## config.mk

```make
export PLATFORM = asap7
export DESIGN_NAME = width_16to8_flat
export DESIGN_NICKNAME = d
export VERILOG_FILES = /design/src/rtl/width_conv_pkg.sv /design/src/rtl/width_16to8_if.sv /design/src/rtl/width_16to8.sv /design/src/flat_wrapper.sv
export SDC_FILE = /design/constraint.sdc
export NUM_CORES = 1
export LEC_CHECK = 0
export BUFFER_PORTS_ARGS = -buffer_cell BUFx3_ASAP7_75t_R
export CORE_UTILIZATION = 40
export CORNER = BC
export CTS_BUF_LIST = BUFx4_ASAP7_75t_R
export DETAILED_ROUTE_END_ITERATION = 16
export GPL_TIMING_DRIVEN = 0
export PLACE_DENSITY_LB_ADDON = 0.15
export SYNTH_ARGS = -nofsm -noshare
export SYNTH_HDL_FRONTEND = slang
export SYNTH_SLANG_ARGS = --single-unit
```

## constraint.sdc

```tcl
# times in ps, capacitances in fF
create_clock -name clk -period 360 [get_ports clk]
set_input_delay 0 -clock clk [delete_from_list [all_inputs] [get_ports clk]]
set_output_delay 0 -clock clk [all_outputs]
set_load 10 [all_outputs]
```

## src/rtl/width_conv_pkg.sv

```systemverilog
// Shared definitions for the 16<->8 width converters (packer and serializer).
// State encoding and width constants live here so both directions stay aligned.
package width_conv_pkg;

    localparam int IN_W  = 16;
    localparam int OUT_W = 8;
    localparam int RATIO = 2;

    typedef enum logic [1:0] {
        EMPTY = 2'd0,
        HI    = 2'd1,
        LO    = 2'd2
    } state_t;

endpackage

```

## src/rtl/width_16to8_if.sv

```systemverilog
// Upstream word and downstream byte channels of the 16-to-8 serializer.
// Valid/ready: a transfer happens on a rising edge where both valid and ready are 1;
// once valid is raised, the sender holds valid and data stable until that transfer.
interface width_16to8_if;
    import width_conv_pkg::*;

    logic             valid_in;
    logic [IN_W-1:0]  data_in;
    logic             ready_in;
    logic             valid_out;
    logic [OUT_W-1:0] data_out;
    logic             last_out;
    logic             ready_out;

    modport slave (
        input  valid_in,
        input  data_in,
        input  ready_out,
        output ready_in,
        output valid_out,
        output data_out,
        output last_out
    );

    modport master (
        output valid_in,
        output data_in,
        output ready_out,
        input  ready_in,
        input  valid_out,
        input  data_out,
        input  last_out
    );

endinterface

```

## src/rtl/width_16to8.sv

```systemverilog
// Serializes 16-bit words into two 8-bit bytes; all byte outputs are registered.
// A new word may be taken in the same cycle the second byte of the previous one leaves.
module width_16to8
    import width_conv_pkg::*;
#(
    parameter bit MSB_FIRST = 1'b1
) (
    input  logic            clk,
    input  logic            rst_n,
    width_16to8_if.slave    bus,
    output state_t          fsm_state
);

    state_t           state, state_nxt;
    logic [OUT_W-1:0] data_q, data_nxt;
    logic [OUT_W-1:0] hold_q, hold_nxt;
    logic             valid_q, valid_nxt;
    logic             last_q, last_nxt;
    logic             ready;
    logic             acc;
    logic             tx;
    logic [OUT_W-1:0] first_byte;
    logic [OUT_W-1:0] second_byte;

    assign first_byte  = MSB_FIRST ? bus.data_in[IN_W-1 -: OUT_W] : bus.data_in[OUT_W-1:0];
    assign second_byte = MSB_FIRST ? bus.data_in[OUT_W-1:0] : bus.data_in[IN_W-1 -: OUT_W];

    // rst_n gating keeps ready low while reset is held even though state already reads EMPTY
    assign ready = rst_n & ((state == EMPTY) | ((state == LO) & bus.ready_out));
    assign acc   = bus.valid_in & ready;
    assign tx    = valid_q & bus.ready_out;

    always_ff @(posedge clk or negedge rst_n) begin
        if (!rst_n) begin
            state   <= EMPTY;
            data_q  <= '0;
            hold_q  <= '0;
            valid_q <= 1'b0;
            last_q  <= 1'b0;
        end else begin
            state   <= state_nxt;
            data_q  <= data_nxt;
            hold_q  <= hold_nxt;
            valid_q <= valid_nxt;
            last_q  <= last_nxt;
        end
    end

    always_comb begin
        state_nxt = state;
        data_nxt  = data_q;
        hold_nxt  = hold_q;
        valid_nxt = valid_q;
        last_nxt  = last_q;
        case (state)
            EMPTY: begin
                valid_nxt = 1'b0;
                if (acc) begin
                    data_nxt  = first_byte;
                    hold_nxt  = second_byte;
                    valid_nxt = 1'b1;
                    last_nxt  = 1'b0;
                    state_nxt = HI;
                end
            end
            HI: begin
                if (tx) begin
                    data_nxt  = hold_q;
                    last_nxt  = 1'b1;
                    state_nxt = LO;
                end
            end
            LO: begin
                if (tx && acc) begin
                    data_nxt  = first_byte;
                    hold_nxt  = second_byte;
                    valid_nxt = 1'b1;
                    last_nxt  = 1'b0;
                    state_nxt = HI;
                end else if (tx) begin
                    valid_nxt = 1'b0;
                    last_nxt  = 1'b0;
                    state_nxt = EMPTY;
                end
            end
            default: begin
                valid_nxt = 1'b0;
                last_nxt  = 1'b0;
                state_nxt = EMPTY;
            end
        endcase
    end

    assign bus.ready_in  = ready;
    assign bus.valid_out = valid_q;
    assign bus.data_out  = data_q;
    assign bus.last_out  = last_q;
    assign fsm_state     = state;

endmodule

```

## src/flat_wrapper.sv

```systemverilog
// flat-port wrapper written by rule: the top's interface ports become plain ports
module width_16to8_flat import width_conv_pkg::*;
#(
    parameter bit MSB_FIRST = 1'b1
)
  (clk, rst_n, fsm_state, bus_valid_in, bus_data_in, bus_ready_out, bus_ready_in, bus_valid_out, bus_data_out, bus_last_out);
  width_16to8_if bus_i ();
  input  logic clk;
  input  logic rst_n;
  output state_t fsm_state;
  input wire logic [$bits(bus_i.valid_in)-1:0] bus_valid_in;
  input wire logic [$bits(bus_i.data_in)-1:0] bus_data_in;
  input wire logic [$bits(bus_i.ready_out)-1:0] bus_ready_out;
  output wire logic [$bits(bus_i.ready_in)-1:0] bus_ready_in;
  output wire logic [$bits(bus_i.valid_out)-1:0] bus_valid_out;
  output wire logic [$bits(bus_i.data_out)-1:0] bus_data_out;
  output wire logic [$bits(bus_i.last_out)-1:0] bus_last_out;
  assign bus_i.valid_in = bus_valid_in;
  assign bus_i.data_in = bus_data_in;
  assign bus_i.ready_out = bus_ready_out;
  assign bus_ready_in = bus_i.ready_in;
  assign bus_valid_out = bus_i.valid_out;
  assign bus_data_out = bus_i.data_out;
  assign bus_last_out = bus_i.last_out;
  width_16to8 #(.MSB_FIRST(MSB_FIRST)) u_core (.clk(clk), .rst_n(rst_n), .bus(bus_i), .fsm_state(fsm_state));
endmodule
```

# Yosys cells after proc, flatten, opt, wreduce, memory -nomap -nowiden
# Cells that the tools add are included.
[totals] ff_bits=20
[classes] reduce_logical=8 bitwise_logic=6 eq_ne=6 n_mux=20
[op_table] cell="two-way mux 8 bit" n=5
[op_table] cell="case mux 8 bit (3 select lines)" n=1
[op_table] cell="case mux 8 bit (2 select lines)" n=1
[op_table] cell="two-way mux 2 bit" n=4
[op_table] cell="two-way mux 1 bit" n=6
[op_table] cell="case mux 1 bit (3 select lines)" n=2
[op_table] cell="case mux 2 bit (3 select lines)" n=1
[op_table] cell="AND reduction 3 bit" n=2
[op_table] cell="AND 1 bit" n=4
[op_table] cell="inequality test 2 x 1 -> 1 bit (second input constant)" n=2
[op_table] cell="AND reduction 4 bit" n=1
[op_table] cell="inequality test 3 x 2 -> 1 bit (second input constant)" n=1
[op_table] cell="nonzero test 3 bit" n=1
[op_table] cell="== test 2 x 1 -> 1 bit (second input constant)" n=1
[op_table] cell="== test 2 bit (second input constant)" n=1
[op_table] cell="zero test 2 bit" n=1
[op_table] cell="inequality test 2 bit (second input constant)" n=1
[op_table] cell="AND reduction 2 bit" n=1
[op_table] cell="nonzero test 2 bit" n=1
[op_table] cell="logical AND 1 bit" n=1
[op_table] cell="NOT 1 bit" n=1
[op_table] cell="bitwise OR 1 bit" n=1

# Depth between registers and ports, before layout
# Gate-level depths: netlist of the first run.
[logic_depth] word_depth=8 depth_mapped=6 depth_no_buf=4

# Least setup slack after synthesis of the first run
# No wires, ideal clock.
[synth_timing] kind="register to register" startpoint="reg u_core.state[1], in the netlist u_core.fsm_state[1]" endpoint="reg u_core.data_q[0], in the netlist u_core.bus.data_out[0]" synth_period_minus_slack_ps=165.4 n_path_buf=0 t_arrival_ps=160.1 stages_incl_launch_ff=5 path_slack_ps=194.6 t_required_ps=354.7 cell_sequence="DFFASRHQNx1 > INVx4 > OR4x2 > OA211x2 > AO21x2"
[synth_between] elab_chain_len=8 word_cells_on_any_way=14 cone_classes="5 x eq/ne; 1 x mux; 4 x bitwise; 4 x reduce/logical"
[synth_lines] element="start: declaration" line="width_16to8.sv:14" source="state_t state, state_nxt;"
[synth_lines] element="start signal: assignment" line="width_16to8.sv:41" source="state <= state_nxt;"
[synth_lines] element="== test 2 bit" line="width_16to8.sv:29, width_16to8.sv:55"
[synth_lines] element="AND 1 bit" line="width_16to8.sv:29" source="assign ready = rst_n & ((state == EMPTY) | ((state == LO) & bus.ready_out));"
[synth_lines] element="bitwise OR 1 bit" line="width_16to8.sv:29"
[synth_lines] element="AND 1 bit" line="width_16to8.sv:29"
[synth_lines] element="AND 1 bit" line="width_16to8.sv:30" source="assign acc = bus.valid_in & ready;"
[synth_lines] element="logical AND 1 bit" line="width_16to8.sv:74" source="if (tx && acc) begin"
[synth_lines] element="inequality test 2 bit (no source line)"
[synth_lines] element="AND reduction 4 bit (no source line)"
[synth_lines] element="end signal: assignment" line="width_16to8.sv:42" source="data_q <= data_nxt;"
[synth_lines] element="end: declaration" line="width_16to8.sv:15" source="logic [OUT_W-1:0] data_q, data_nxt;"
# Parallel ways exist; a longest one is shown, timed or not.
# A chain may end at the register's enable or synchronous reset.

# Final worst setup path of the first run
[layout_timing] startpoint="reg u_core.state[1], in the netlist u_core.fsm_state[1]" endpoint="out bus_ready_in"
[layout_between] elab_chain_len=4 word_cells_on_any_way=5 cone_classes="1 x eq/ne; 3 x bitwise; 1 x reduce/logical"
[layout_lines] element="== test 2 bit" line="width_16to8.sv:29"
[layout_lines] element="AND 1 bit" line="width_16to8.sv:29"
[layout_lines] element="bitwise OR 1 bit (*)" line="width_16to8.sv:29"
[layout_lines] element="AND 1 bit (*)" line="width_16to8.sv:29"
[layout_lines] element="end: declaration" line="flat_wrapper.sv:14" source="output wire logic [$bits(bus_i.ready_in)-1:0] bus_ready_in;"
# Every way passes the cells marked *; elsewhere a longest branch is shown, timed or not.

==> reports/qor.yml, run 1 <==
route:
  vias: 1403
  finalWirelength_um: 345
  dr.pass1.iters: 2
  drt-initial-drc-count: 35
  routedWlPerCell_um: 1.380
  via_per_inst: 5.612
  ant_nets: 0
  drc: 0
pwr:
  peakVddDrop_v: 0.005124
  powerDensity_nw_per_um2: 20630
  p_leak_uw: 0.01200
clock_tree:
  cts_buffers: 3
  clock-sinks: 19
  ctsHoldBuffers: 40
  cts_setup_buffers: 0
  cts.clk_slew.worst_paths_ps: 17
  cts_tree: "built"
  post_cts_resized: 0
  cts_root_buffer: "BUFx4"
  clkLatencyLatePin_ps: 39
  cts_max_path_buffers: 2
  h-tree-depth: 1
floorplanning:
  ios: 33
  dieArea_sq_um: 66.10
  floorplan.rows: 22
  initial_core_util: 0.4147
  die-height_um: 8.130
  die_w_um: 8.130
  core_area_sq_um: 36.25
timing:
  setup_viol: 0
  slew_headroom: 0.8069
  fin_crit_sh: 0.5015
  hold_viol: 0
  slew_violations: 0
  fin_skew_ps: 1.404
  fmax_mhz: 5539
  tightest_slew_ps: 61.80
  rsz0062_at_grt: "no"
  hold_ws_ps: 3.012
  fin_ws_ps: 179.5
  setup-tns-final_ps: 0
  finalCriticalPeriod_ps: 180.5
grt:
  globalRouteOverflowTotal: 0
  grtUsagem2: 0.1448
  grt_max_degree: 20
  use_m4: 0.01935
  grt_pass1_vias: 1367
  top_usage_layer: "M2"
  track_usage: 0.06911
  grt_pass1_wl_um: 589
  grtUsagem3: 0.1348
place:
  dp_slack_ps: 198.9
  portBuffers: 32
  hpwl_um: 236.3
  gp_congestion: 0.4584
  place_area_sq_um: 19.90
final_layout:
  regArea_sq_um: 7.203
  layout.nets: 227
  syn2layout_area_growth_pct: 54.22
  fin_area_sq_um: 23.18
  multiInputGateArea_sq_um: 6.342
  fillCellCount: 200
  utilization: 0.6396
  diodes: 0
  drive_gt1_frac: 0.5097
setup_path:
  crit_path_max_fanout: 10
  timing.rr.end: "u_core.bus.data_out[1]"
  cp.arrival_ps: 181
  required_ps: 360
  rrSetupSlack_ps: 195
  worstSetupStartpointType: "flop"
  r2r_start: "u_core.fsm_state[1]"
  setup.worst_path.class: "flop to primary output"
  crit_path_end_kind: "primary output"
  reg2reg_depth: 4
yosys:
  yosys.area.top_type_share: 0.4791
  yosys.area.top_type: "DFFASRHQNx1"
  ys_warn_count: 1
  synthCells: 112
  yosys.cell_count.top_type: "AO21x1"
  synth_ff_type: "DFFASRHQNx1"
  ys_async_sr_fraction: 1.000
  netlist_top_cells_count: "AO21x1, AND3x1, DFFASRHQNx1, INVx1, OA211x2"
  seq_area_frac_synth: 0.4791
  avgSynthCellArea_sq_um: 0.1342
  ys_top_cells_by_area: "DFFASRHQNx1, AO21x1, AND3x1"
  synth.cell_area_sq_um: 15.03
  yosys.cell_types.count: 18
  synth-seq-cells: 19
outcome:
  status: "finished clean"
hold_path:
  hold_end: "u_core.hold_q[4]"
  min_path_type: "input pin to flop"
  hold_depth: 5
  min_from: "bus_data_in[4]"
job:
  drv_cap: 0
==> cell families after synthesis <==
logic type,after synthesis,synth area share
AO/OA/AOI/OAI,41,0.2687
buffers and inverters,26,0.09602
other,1,0.002910
AND/OR/NAND/NOR,25,0.1532
flip-flops,19,0.4791
==> report_power, final <==
part	internal, uW	total [uW]	switching [uW]
Sequential	121	134	13.4
Combinational	135	297	162
Clock	21.0	47.2	26.2
Total	277	478	201
==> stage by stage <==
stage          std cells  total power [uW]
2_1_floorplan        130             367.7
3_3_place_gp         206             419.5
3_5_place_dp         206             421.8
4_1_cts              250             479.7
5_1_grt              250             493.6
6_report             250             478.3
==> critical path, stage by stage (launching register included) <==
cell and delay [ps]:
DFFASRHQNx1 62, BUFx2 32, OA211x2 25, BUFx3 21
==> cell usage in the layout, fill, tap and decap left out <==
cell / count
BUFx2: 42
BUFx3: 36
AO21x1: 21
AND3x1: 19
DFFASRHQNx1: 19
TIEHIx1: 19
INVx1: 17
OA211x2: 9
AO21x2: 8
INVx2: 3
BUFx4: 3
NAND2x1: 2
OA21x2: 2
INVx4: 1
AND4x1: 1
NAND3x1: 1
OR4x2: 1
AO22x1: 1
OR3x1: 1
==> flip-flops by register name (all words and copies together), names as in the netlist <==
register,cells
u_core.bus.data_out,8
u_core.bus.valid_out,1
u_core.fsm_state,2
u_core.hold_q,8
==> area by class of cell <==
cell class              count  area share
clock buffers               3     0.01321
multi-input cells          66      0.2736
repair buffers             72      0.2465
inverters                  20     0.04088
clock inverters             1    0.002516
flip-flops and latches     19      0.3107
tie cells                  19     0.03585
well taps                  44     0.05535
plain buffers               6     0.02138
==> layer usage <==
metal,up-vias,routed length [um]
M5,0,23
M1,553,-
M4,24,24
M7,-,0
M6,0,0
M3,84,168
M2,742,128
==> how the worst max path moves through the flow <==
stage / start / to / slack (ps) / cells after the start
after detailed placement: u_core.fsm_state[1] / u_core.bus.data_out[5] / 199 / 4
after CTS: u_core.fsm_state[1] / bus_ready_in / 180 / 3
after floorplan: u_core.fsm_state[1] / u_core.bus.data_out[0] / 195 / 4
final: u_core.fsm_state[1] / bus_ready_in / 179 / 3
after global routing: u_core.fsm_state[1] / bus_ready_in / 176 / 3
after global placement: u_core.fsm_state[1] / u_core.bus.data_out[1] / 200 / 4
Note: power is estimated with default switching activity, not from simulation.
==> run 2, diff against run 1 <==
==> constraint.sdc (replaced) <==
# times in ps, capacitances in fF
create_clock -name clk -period 173 [get_ports clk]
set_input_delay 0 -clock clk [delete_from_list [all_inputs] [get_ports clk]]
set_output_delay 0 -clock clk [all_outputs]
set_load 10 [all_outputs]
==> run 2 against run 1 <==
  * Via count increased by 0.21%
  * Register-to-register slack got worse by 190 ps
  * Global-route usage about the same
  * Non-clock buffer count increased by 1
  * Sequential power increased by 110%
  * Critical path type is now flop to flop
  * Largest power group unchanged
  * Highest routed layer unchanged
==> reports/qor.yml, run 2 (synthesis gave the netlist of run 1 again) <==
hold_path:
  min_path_type: "input pin to flop"  # unchanged
  hold_end: "u_core.hold_q[4]"  # unchanged
  hold_depth: 5  # unchanged
  min_from: "bus_data_in[4]"  # unchanged
setup_path:
  crit_path_end_kind: "flop"  # was primary output
  setup.worst_path.class: "flop to flop"  # was flop to primary output
  r2r_start: "u_core.fsm_state[1]"  # unchanged
  worstSetupStartpointType: "flop"  # unchanged
  cp.arrival_ps: 200  # was 181 ps
  reg2reg_depth: 5  # was 4
  timing.rr.end: "u_core.bus.data_out[1]"  # unchanged
  required_ps: 209  # was 360 ps
  rrSetupSlack_ps: 9  # was 195 ps
  crit_path_max_fanout: 8  # was 10
floorplanning:
  ios: 33  # unchanged
  die_w_um: 8.130  # unchanged
  initial_core_util: 0.4147  # unchanged
  core_area_sq_um: 36.25  # unchanged
  floorplan.rows: 22  # unchanged
  dieArea_sq_um: 66.10  # unchanged
  die-height_um: 8.130  # unchanged
place:
  portBuffers: 32  # unchanged
  gp_congestion: 0.4584  # unchanged
  hpwl_um: 236.3  # unchanged
  place_area_sq_um: 19.90  # unchanged
timing:
  fmax_mhz: 6103
  tightest_slew_ps: 61.72  # was 61.80 ps
  slew_headroom: 0.8071  # was 0.8069
  fin_crit_sh: 0.9471
  finalCriticalPeriod_ps: 163.8
  slew_violations: 0  # unchanged
  rsz0062_at_grt: "no"  # unchanged
  fin_skew_ps: 1.593  # was 1.404 ps
  setup-tns-final_ps: 0  # unchanged
  hold_viol: 0  # unchanged
  setup_viol: 0  # unchanged
grt:
  grt_max_degree: 20  # unchanged
  globalRouteOverflowTotal: 0  # unchanged
  grtUsagem2: 0.1465  # was 0.1448
  grtUsagem3: 0.1348  # unchanged
  top_usage_layer: "M2"  # unchanged
  track_usage: 0.06944  # was 0.06911
  grt_pass1_wl_um: 592  # was 589 um
  grt_pass1_vias: 1370  # was 1367
  use_m4: 0.01935  # unchanged
clock_tree:
  clkLatencyLatePin_ps: 39  # about the same
  clock-sinks: 19  # unchanged
  cts_buffers: 3  # unchanged
  cts_root_buffer: "BUFx4"  # unchanged
  post_cts_resized: 0  # unchanged
  cts_tree: "built"  # unchanged
  h-tree-depth: 1  # unchanged
  cts_max_path_buffers: 2  # unchanged
  cts.clk_slew.worst_paths_ps: 17  # about the same
final_layout:
  syn2layout_area_growth_pct: 55.19  # was 54.22%
  fin_area_sq_um: 23.33  # was 23.18 sq um
  layout_commonest_cell: "BUFx2"  # unchanged
  fillCellCount: 199  # was 200
  layout.nets: 228  # was 227
  drive_gt1_frac: 0.5121  # was 0.5097
  diodes: 0  # unchanged
  mostFrequentLayoutCells: "BUFx2, BUFx3, AO21x1"  # unchanged
job:
  drv_cap: 0  # unchanged
pwr:
  p_leak_uw: 0.01229  # was 0.01200 uW
  peakVddDrop_v: 0.01071  # was 0.005124 V
  p_total_uw: 1001  # was 478.3 uW
  powerDensity_nw_per_um2: 42930  # was 20630 nW/um^2
route:
  via_per_inst: 5.602  # was 5.612
  drt-initial-drc-count: 33  # was 35
  drc: 0  # unchanged
  finalWirelength_um: 349  # was 345 um
  ant_nets: 0  # unchanged
  dr.pass1.iters: 2  # unchanged
  routedWlPerCell_um: 1.390  # was 1.380 um
  vias: 1406  # was 1403
outcome:
  status: "finished clean"  # unchanged
==> run 2: cell type report <==
type                    count  area, sq um  area share
flip-flops and latches     19        7.203      0.3088
tie cells                  19       0.8311     0.03563
repair buffers             73        5.861      0.2513
clock buffers               3       0.3062     0.01313
well taps                  44        1.283     0.05500
clock inverters             1      0.05832    0.002500
multi-input cells          66        6.342      0.2719
inverters                  20       0.9477     0.04063
plain buffers               6       0.4957     0.02125
==> run 2: layer usage <==
layer	wire length [um]	vias up
M1	-	555
M4	23	23
M5	24	0
M7	0	-
M6	0	0
M3	170	77
M2	130	751
==> run 2: critical path, cell delays in order, from the launching register on <==
cell	delay [ps]
DFFASRHQNx1	47
BUFx6f	18
INVx4	6
OR4x2	38
OA211x2	31
AO21x2	18
==> run 2: power by group <==
group | total (uW) | switching, uW | leakage, uW | internal [uW]
Sequential | 276 | 24.5 | 0.00212 | 252
Clock | 98.8 | 55.2 | 0.000261 | 43.6
Combinational | 626 | 341 | 0.00991 | 286
Total | 1000 | 420 | 0.0123 | 581
==> run 2: worst max path at each step <==
stage,start,end,cells past startpoint
floorplan,u_core.fsm_state[1],u_core.bus.data_out[0],4
global placement,u_core.fsm_state[1],u_core.bus.data_out[1],4
detailed placement,u_core.fsm_state[1],u_core.bus.data_out[5],4
CTS,u_core.fsm_state[1],u_core.bus.data_out[2],5
global route,u_core.fsm_state[1],u_core.bus.data_out[1],5
finish,u_core.fsm_state[1],u_core.bus.data_out[1],5
==> run 2: what timing repair did <==
item                       in CTS  in global routing
setup endpoints to repair       1                  0
hold buffers                   40                  0
setup buffers                   1                  0
hold endpoints to repair       38                  0
==> run 2: through the flow <==
| step | setup WS, ps | util | instances | hold WS (ps) |
|---|---|---|---|---|
| 2_1_floorplan | 7.607 | - | 130 | -16.90 |
| 3_3_place_gp | 12.96 | 0.5491 | 206 | 4.947 |
| 3_5_place_dp | 11.95 | 0.5491 | 206 | 5.328 |
| 4_1_cts | 11.93 | 0.6436 | 251 | 2.847 |
| 5_1_grt | 5.391 | 0.6436 | 251 | 2.650 |
| 6_report | 9.157 | 0.6436 | 251 | 2.856 |
==> run 3, diff against run 2 <==
--- a/config.mk
+++ b/config.mk
@@ -11,6 +11,7 @@
 export CTS_BUF_LIST = BUFx4_ASAP7_75t_R
 export DETAILED_ROUTE_END_ITERATION = 16
 export GPL_TIMING_DRIVEN = 0
+export HOLD_SLACK_MARGIN = 12.0
 export PLACE_DENSITY_LB_ADDON = 0.15
 export SYNTH_ARGS = -nofsm -noshare
 export SYNTH_HDL_FRONTEND = slang
==> run 3 against run 2 <==
  * Cell count rose by 7.6%
  * Power grew 6.2%
  * Global-route usage rose by 0.41 points
  * Clock skew up 0.11 ps
  * Clock power is 1% higher
  * Non-clock buffer count is 19 higher
  * Utilization grew 3.8 points
  * Setup slack got worse by 2.6 ps
  * Hold slack better by 11 ps
  * Routed wire length is 5.4% higher
  * Critical endpoint is now u_core.hold_q[3]
  * Largest cell class is now buffers
  * Largest power group unchanged
==> reports/qor.yml, run 3 (synthesis gave the netlist of run 1 again) <==
timing:
  fin_crit_sh: 0.9622  # was 0.9471
  slew_violations: 0  # unchanged
  rsz0062_at_grt: "no"  # unchanged
  fmax_mhz: 6008  # was 6103 MHz
  setup-tns-final_ps: 0  # unchanged
  fin_skew_ps: 1.706  # was 1.593 ps
  tightest_slew_ps: 62.69  # was 61.72 ps
  slew_headroom: 0.8041  # was 0.8071
  finalCriticalPeriod_ps: 166.5  # was 163.8 ps
  setup_viol: 0  # unchanged
  hold_viol: 0  # unchanged
grt:
  grt_max_degree: 20  # unchanged
  globalRouteOverflowTotal: 0  # unchanged
  grt_pass1_wl_um: 630  # was 592 um
  grt_pass1_vias: 1474  # was 1370
  track_usage: 0.07350  # was 0.06944
route:
  ant_nets: 0  # unchanged
  dr_wl_m3_um: 190  # was 170 um
  dr_wl_m4_um: 25  # was 23 um
  dr.pass1.iters: 2  # unchanged
  via_per_inst: 5.637  # was 5.602
  drt-initial-drc-count: 37  # was 33
  vias: 1522  # was 1406
  routedWlPerCell_um: 1.363  # was 1.390 um
  drc: 0  # unchanged
  drt-m2-wl_um: 128  # was 130 um
  finalWirelength_um: 368  # was 349 um
clock_tree:
  h-tree-depth: 1  # unchanged
  cts_buffers: 3  # unchanged
  cts_tree: "built"  # unchanged
  cts_root_buffer: "BUFx4"  # unchanged
  cts_max_path_buffers: 2  # unchanged
  clkLatencyLatePin_ps: 39  # about the same
  cts.clk_slew.worst_paths_ps: 17  # about the same
  clock-sinks: 19  # unchanged
setup_path:
  cpMaxStageDelayCell: "DFFASRHQNx1"  # unchanged
  rrSetupSlack_ps: 7  # was 9 ps
  crit_path_max_fanout: 10  # was 8
  crit_chain: "INVx2, AO21x1, BUFx3, AND3x1, BUFx2, AO21x1"  # was BUFx6f, INVx4, OR4x2, OA211x2, AO21x2
  worstSetupStartpointType: "flop"  # unchanged
  required_ps: 200  # was 209 ps
  crit_path_frequent_cell: "AO21x1"
  setup.worst_path.class: "flop to flop"  # unchanged
  critPathLaunch: "u_core.bus.valid_out"  # was u_core.fsm_state[1]
  critPathMaxStageDelay_ps: 53  # was 47 ps
  crit_path_end_kind: "flop"  # unchanged
  crit_family: "flip-flops"  # was compound AO/OA/AOI/OAI gates
  reg2reg_depth: 6  # was 5
  worst-path-buf-inv: 3  # was 2
  crit_end: "u_core.hold_q[3]"  # was u_core.bus.data_out[1]
  cp.arrival_ps: 193  # was 200 ps
  r2r_start: "u_core.bus.valid_out"  # was u_core.fsm_state[1]
  path_depth: 6  # was 5
  timing.rr.end: "u_core.hold_q[3]"  # was u_core.bus.data_out[1]
place:
  hpwl_um: 236.3  # unchanged
  gp_congestion: 0.4584  # unchanged
  portBuffers: 32  # unchanged
pwr:
  p_leak_uw: 0.01334  # was 0.01229 uW
  powerDensity_nw_per_um2: 43040  # was 42930 nW/um^2
  peakVddDrop_v: 0.01161  # was 0.01071 V
final_layout:
  layout_commonest_cell: "BUFx2"  # unchanged
  drive_gt1_frac: 0.5531  # was 0.5121
  mostFrequentLayoutCells: "BUFx2, BUFx3, AO21x1"  # unchanged
  syn2layout_area_growth_pct: 64.40  # was 55.19%
  utilization: 0.6818  # was 0.6436
  layout.nets: 247  # was 228
  fillCellCount: 211  # was 199
  diodes: 0  # unchanged
floorplanning:
  ios: 33  # unchanged
  floorplan.rows: 22  # unchanged
  die-height_um: 8.130  # unchanged
  die_w_um: 8.130  # unchanged
  initial_core_util: 0.4147  # unchanged
  dieArea_sq_um: 66.10  # unchanged
  core_area_sq_um: 36.25  # unchanged
hold_path:
  min_path_type: "input pin to flop"  # unchanged
  min_from: "bus_data_in[2]"  # was bus_data_in[4]
outcome:
  status: "finished clean"  # unchanged
job:
  drv_cap: 0  # unchanged
-- run 3: repair_timing --
action,in CTS,in global routing
setup buffers,1,0
resized for setup,0,0
endpoints found under the hold margin,38,0
hold buffers,59,0
setup endpoints to repair,1,0
-- run 3: power by group --
group	internal [uW]	switching [uW]
registers	252	24.7
clock network	43.7	56.2
logic	330	357
total	626	438
-- run 3: how the worst min path moves through the flow --
stage,slack (ps),end,cells past startpoint
4_1_cts,15,u_core.hold_q[2],6
6_report,14,u_core.hold_q[2],6
3_3_place_gp,5,u_core.bus.data_out[7],1
3_5_place_dp,5,u_core.fsm_state[0],1
2_1_floorplan,-17,u_core.bus.data_out[0],0
5_1_grt,15,u_core.hold_q[4],6
-- run 3: metal layers --
metal,vias to the layer above,share of wire,GRT usage
M3,84,0.52,0.1535
M7,-,0,0
M2,821,0.35,0.1447
M1,593,-,-
M5,0,0.065,0.04128
M4,24,0.068,0.01998
M6,0,0,0
-- run 3: per-stage QoR --
stage               instances  hold WS, ps  total power [uW]  worst slack [ps]  cell area (sq um)
floorplan                 130       -16.90             765.2             7.607              15.82
global route              270        14.87              1094            0.8869              24.71
detailed placement        206        5.328             877.7             11.95              19.90
CTS                       270        14.54              1061             8.489              24.71
global placement          206        4.947             872.8             12.96              19.90
finish                    270        14.10              1064             6.547              24.71
-- run 3: cell type report --
cell class                 instances  area, sq um  area share
clock inverter                     1      0.05832    0.002360
clock buffer                       3       0.3062     0.01239
tap                               44        1.283     0.05192
buffer                             6       0.4957     0.02006
multi-input combinational         66        6.342      0.2566
timing repair buffer              92        7.246      0.2932
sequential                        19        7.203      0.2914
tie                               19       0.8311     0.03363
inverter                          20       0.9477     0.03835
-- run 3: worst reg2reg max path, stage delays in order (launching register included) --
cell	delay (ps)
DFFASRHQNx1	53
INVx2	15
AO21x1	20
BUFx3	22
AND3x1	20
BUFx2	13
AO21x1	11
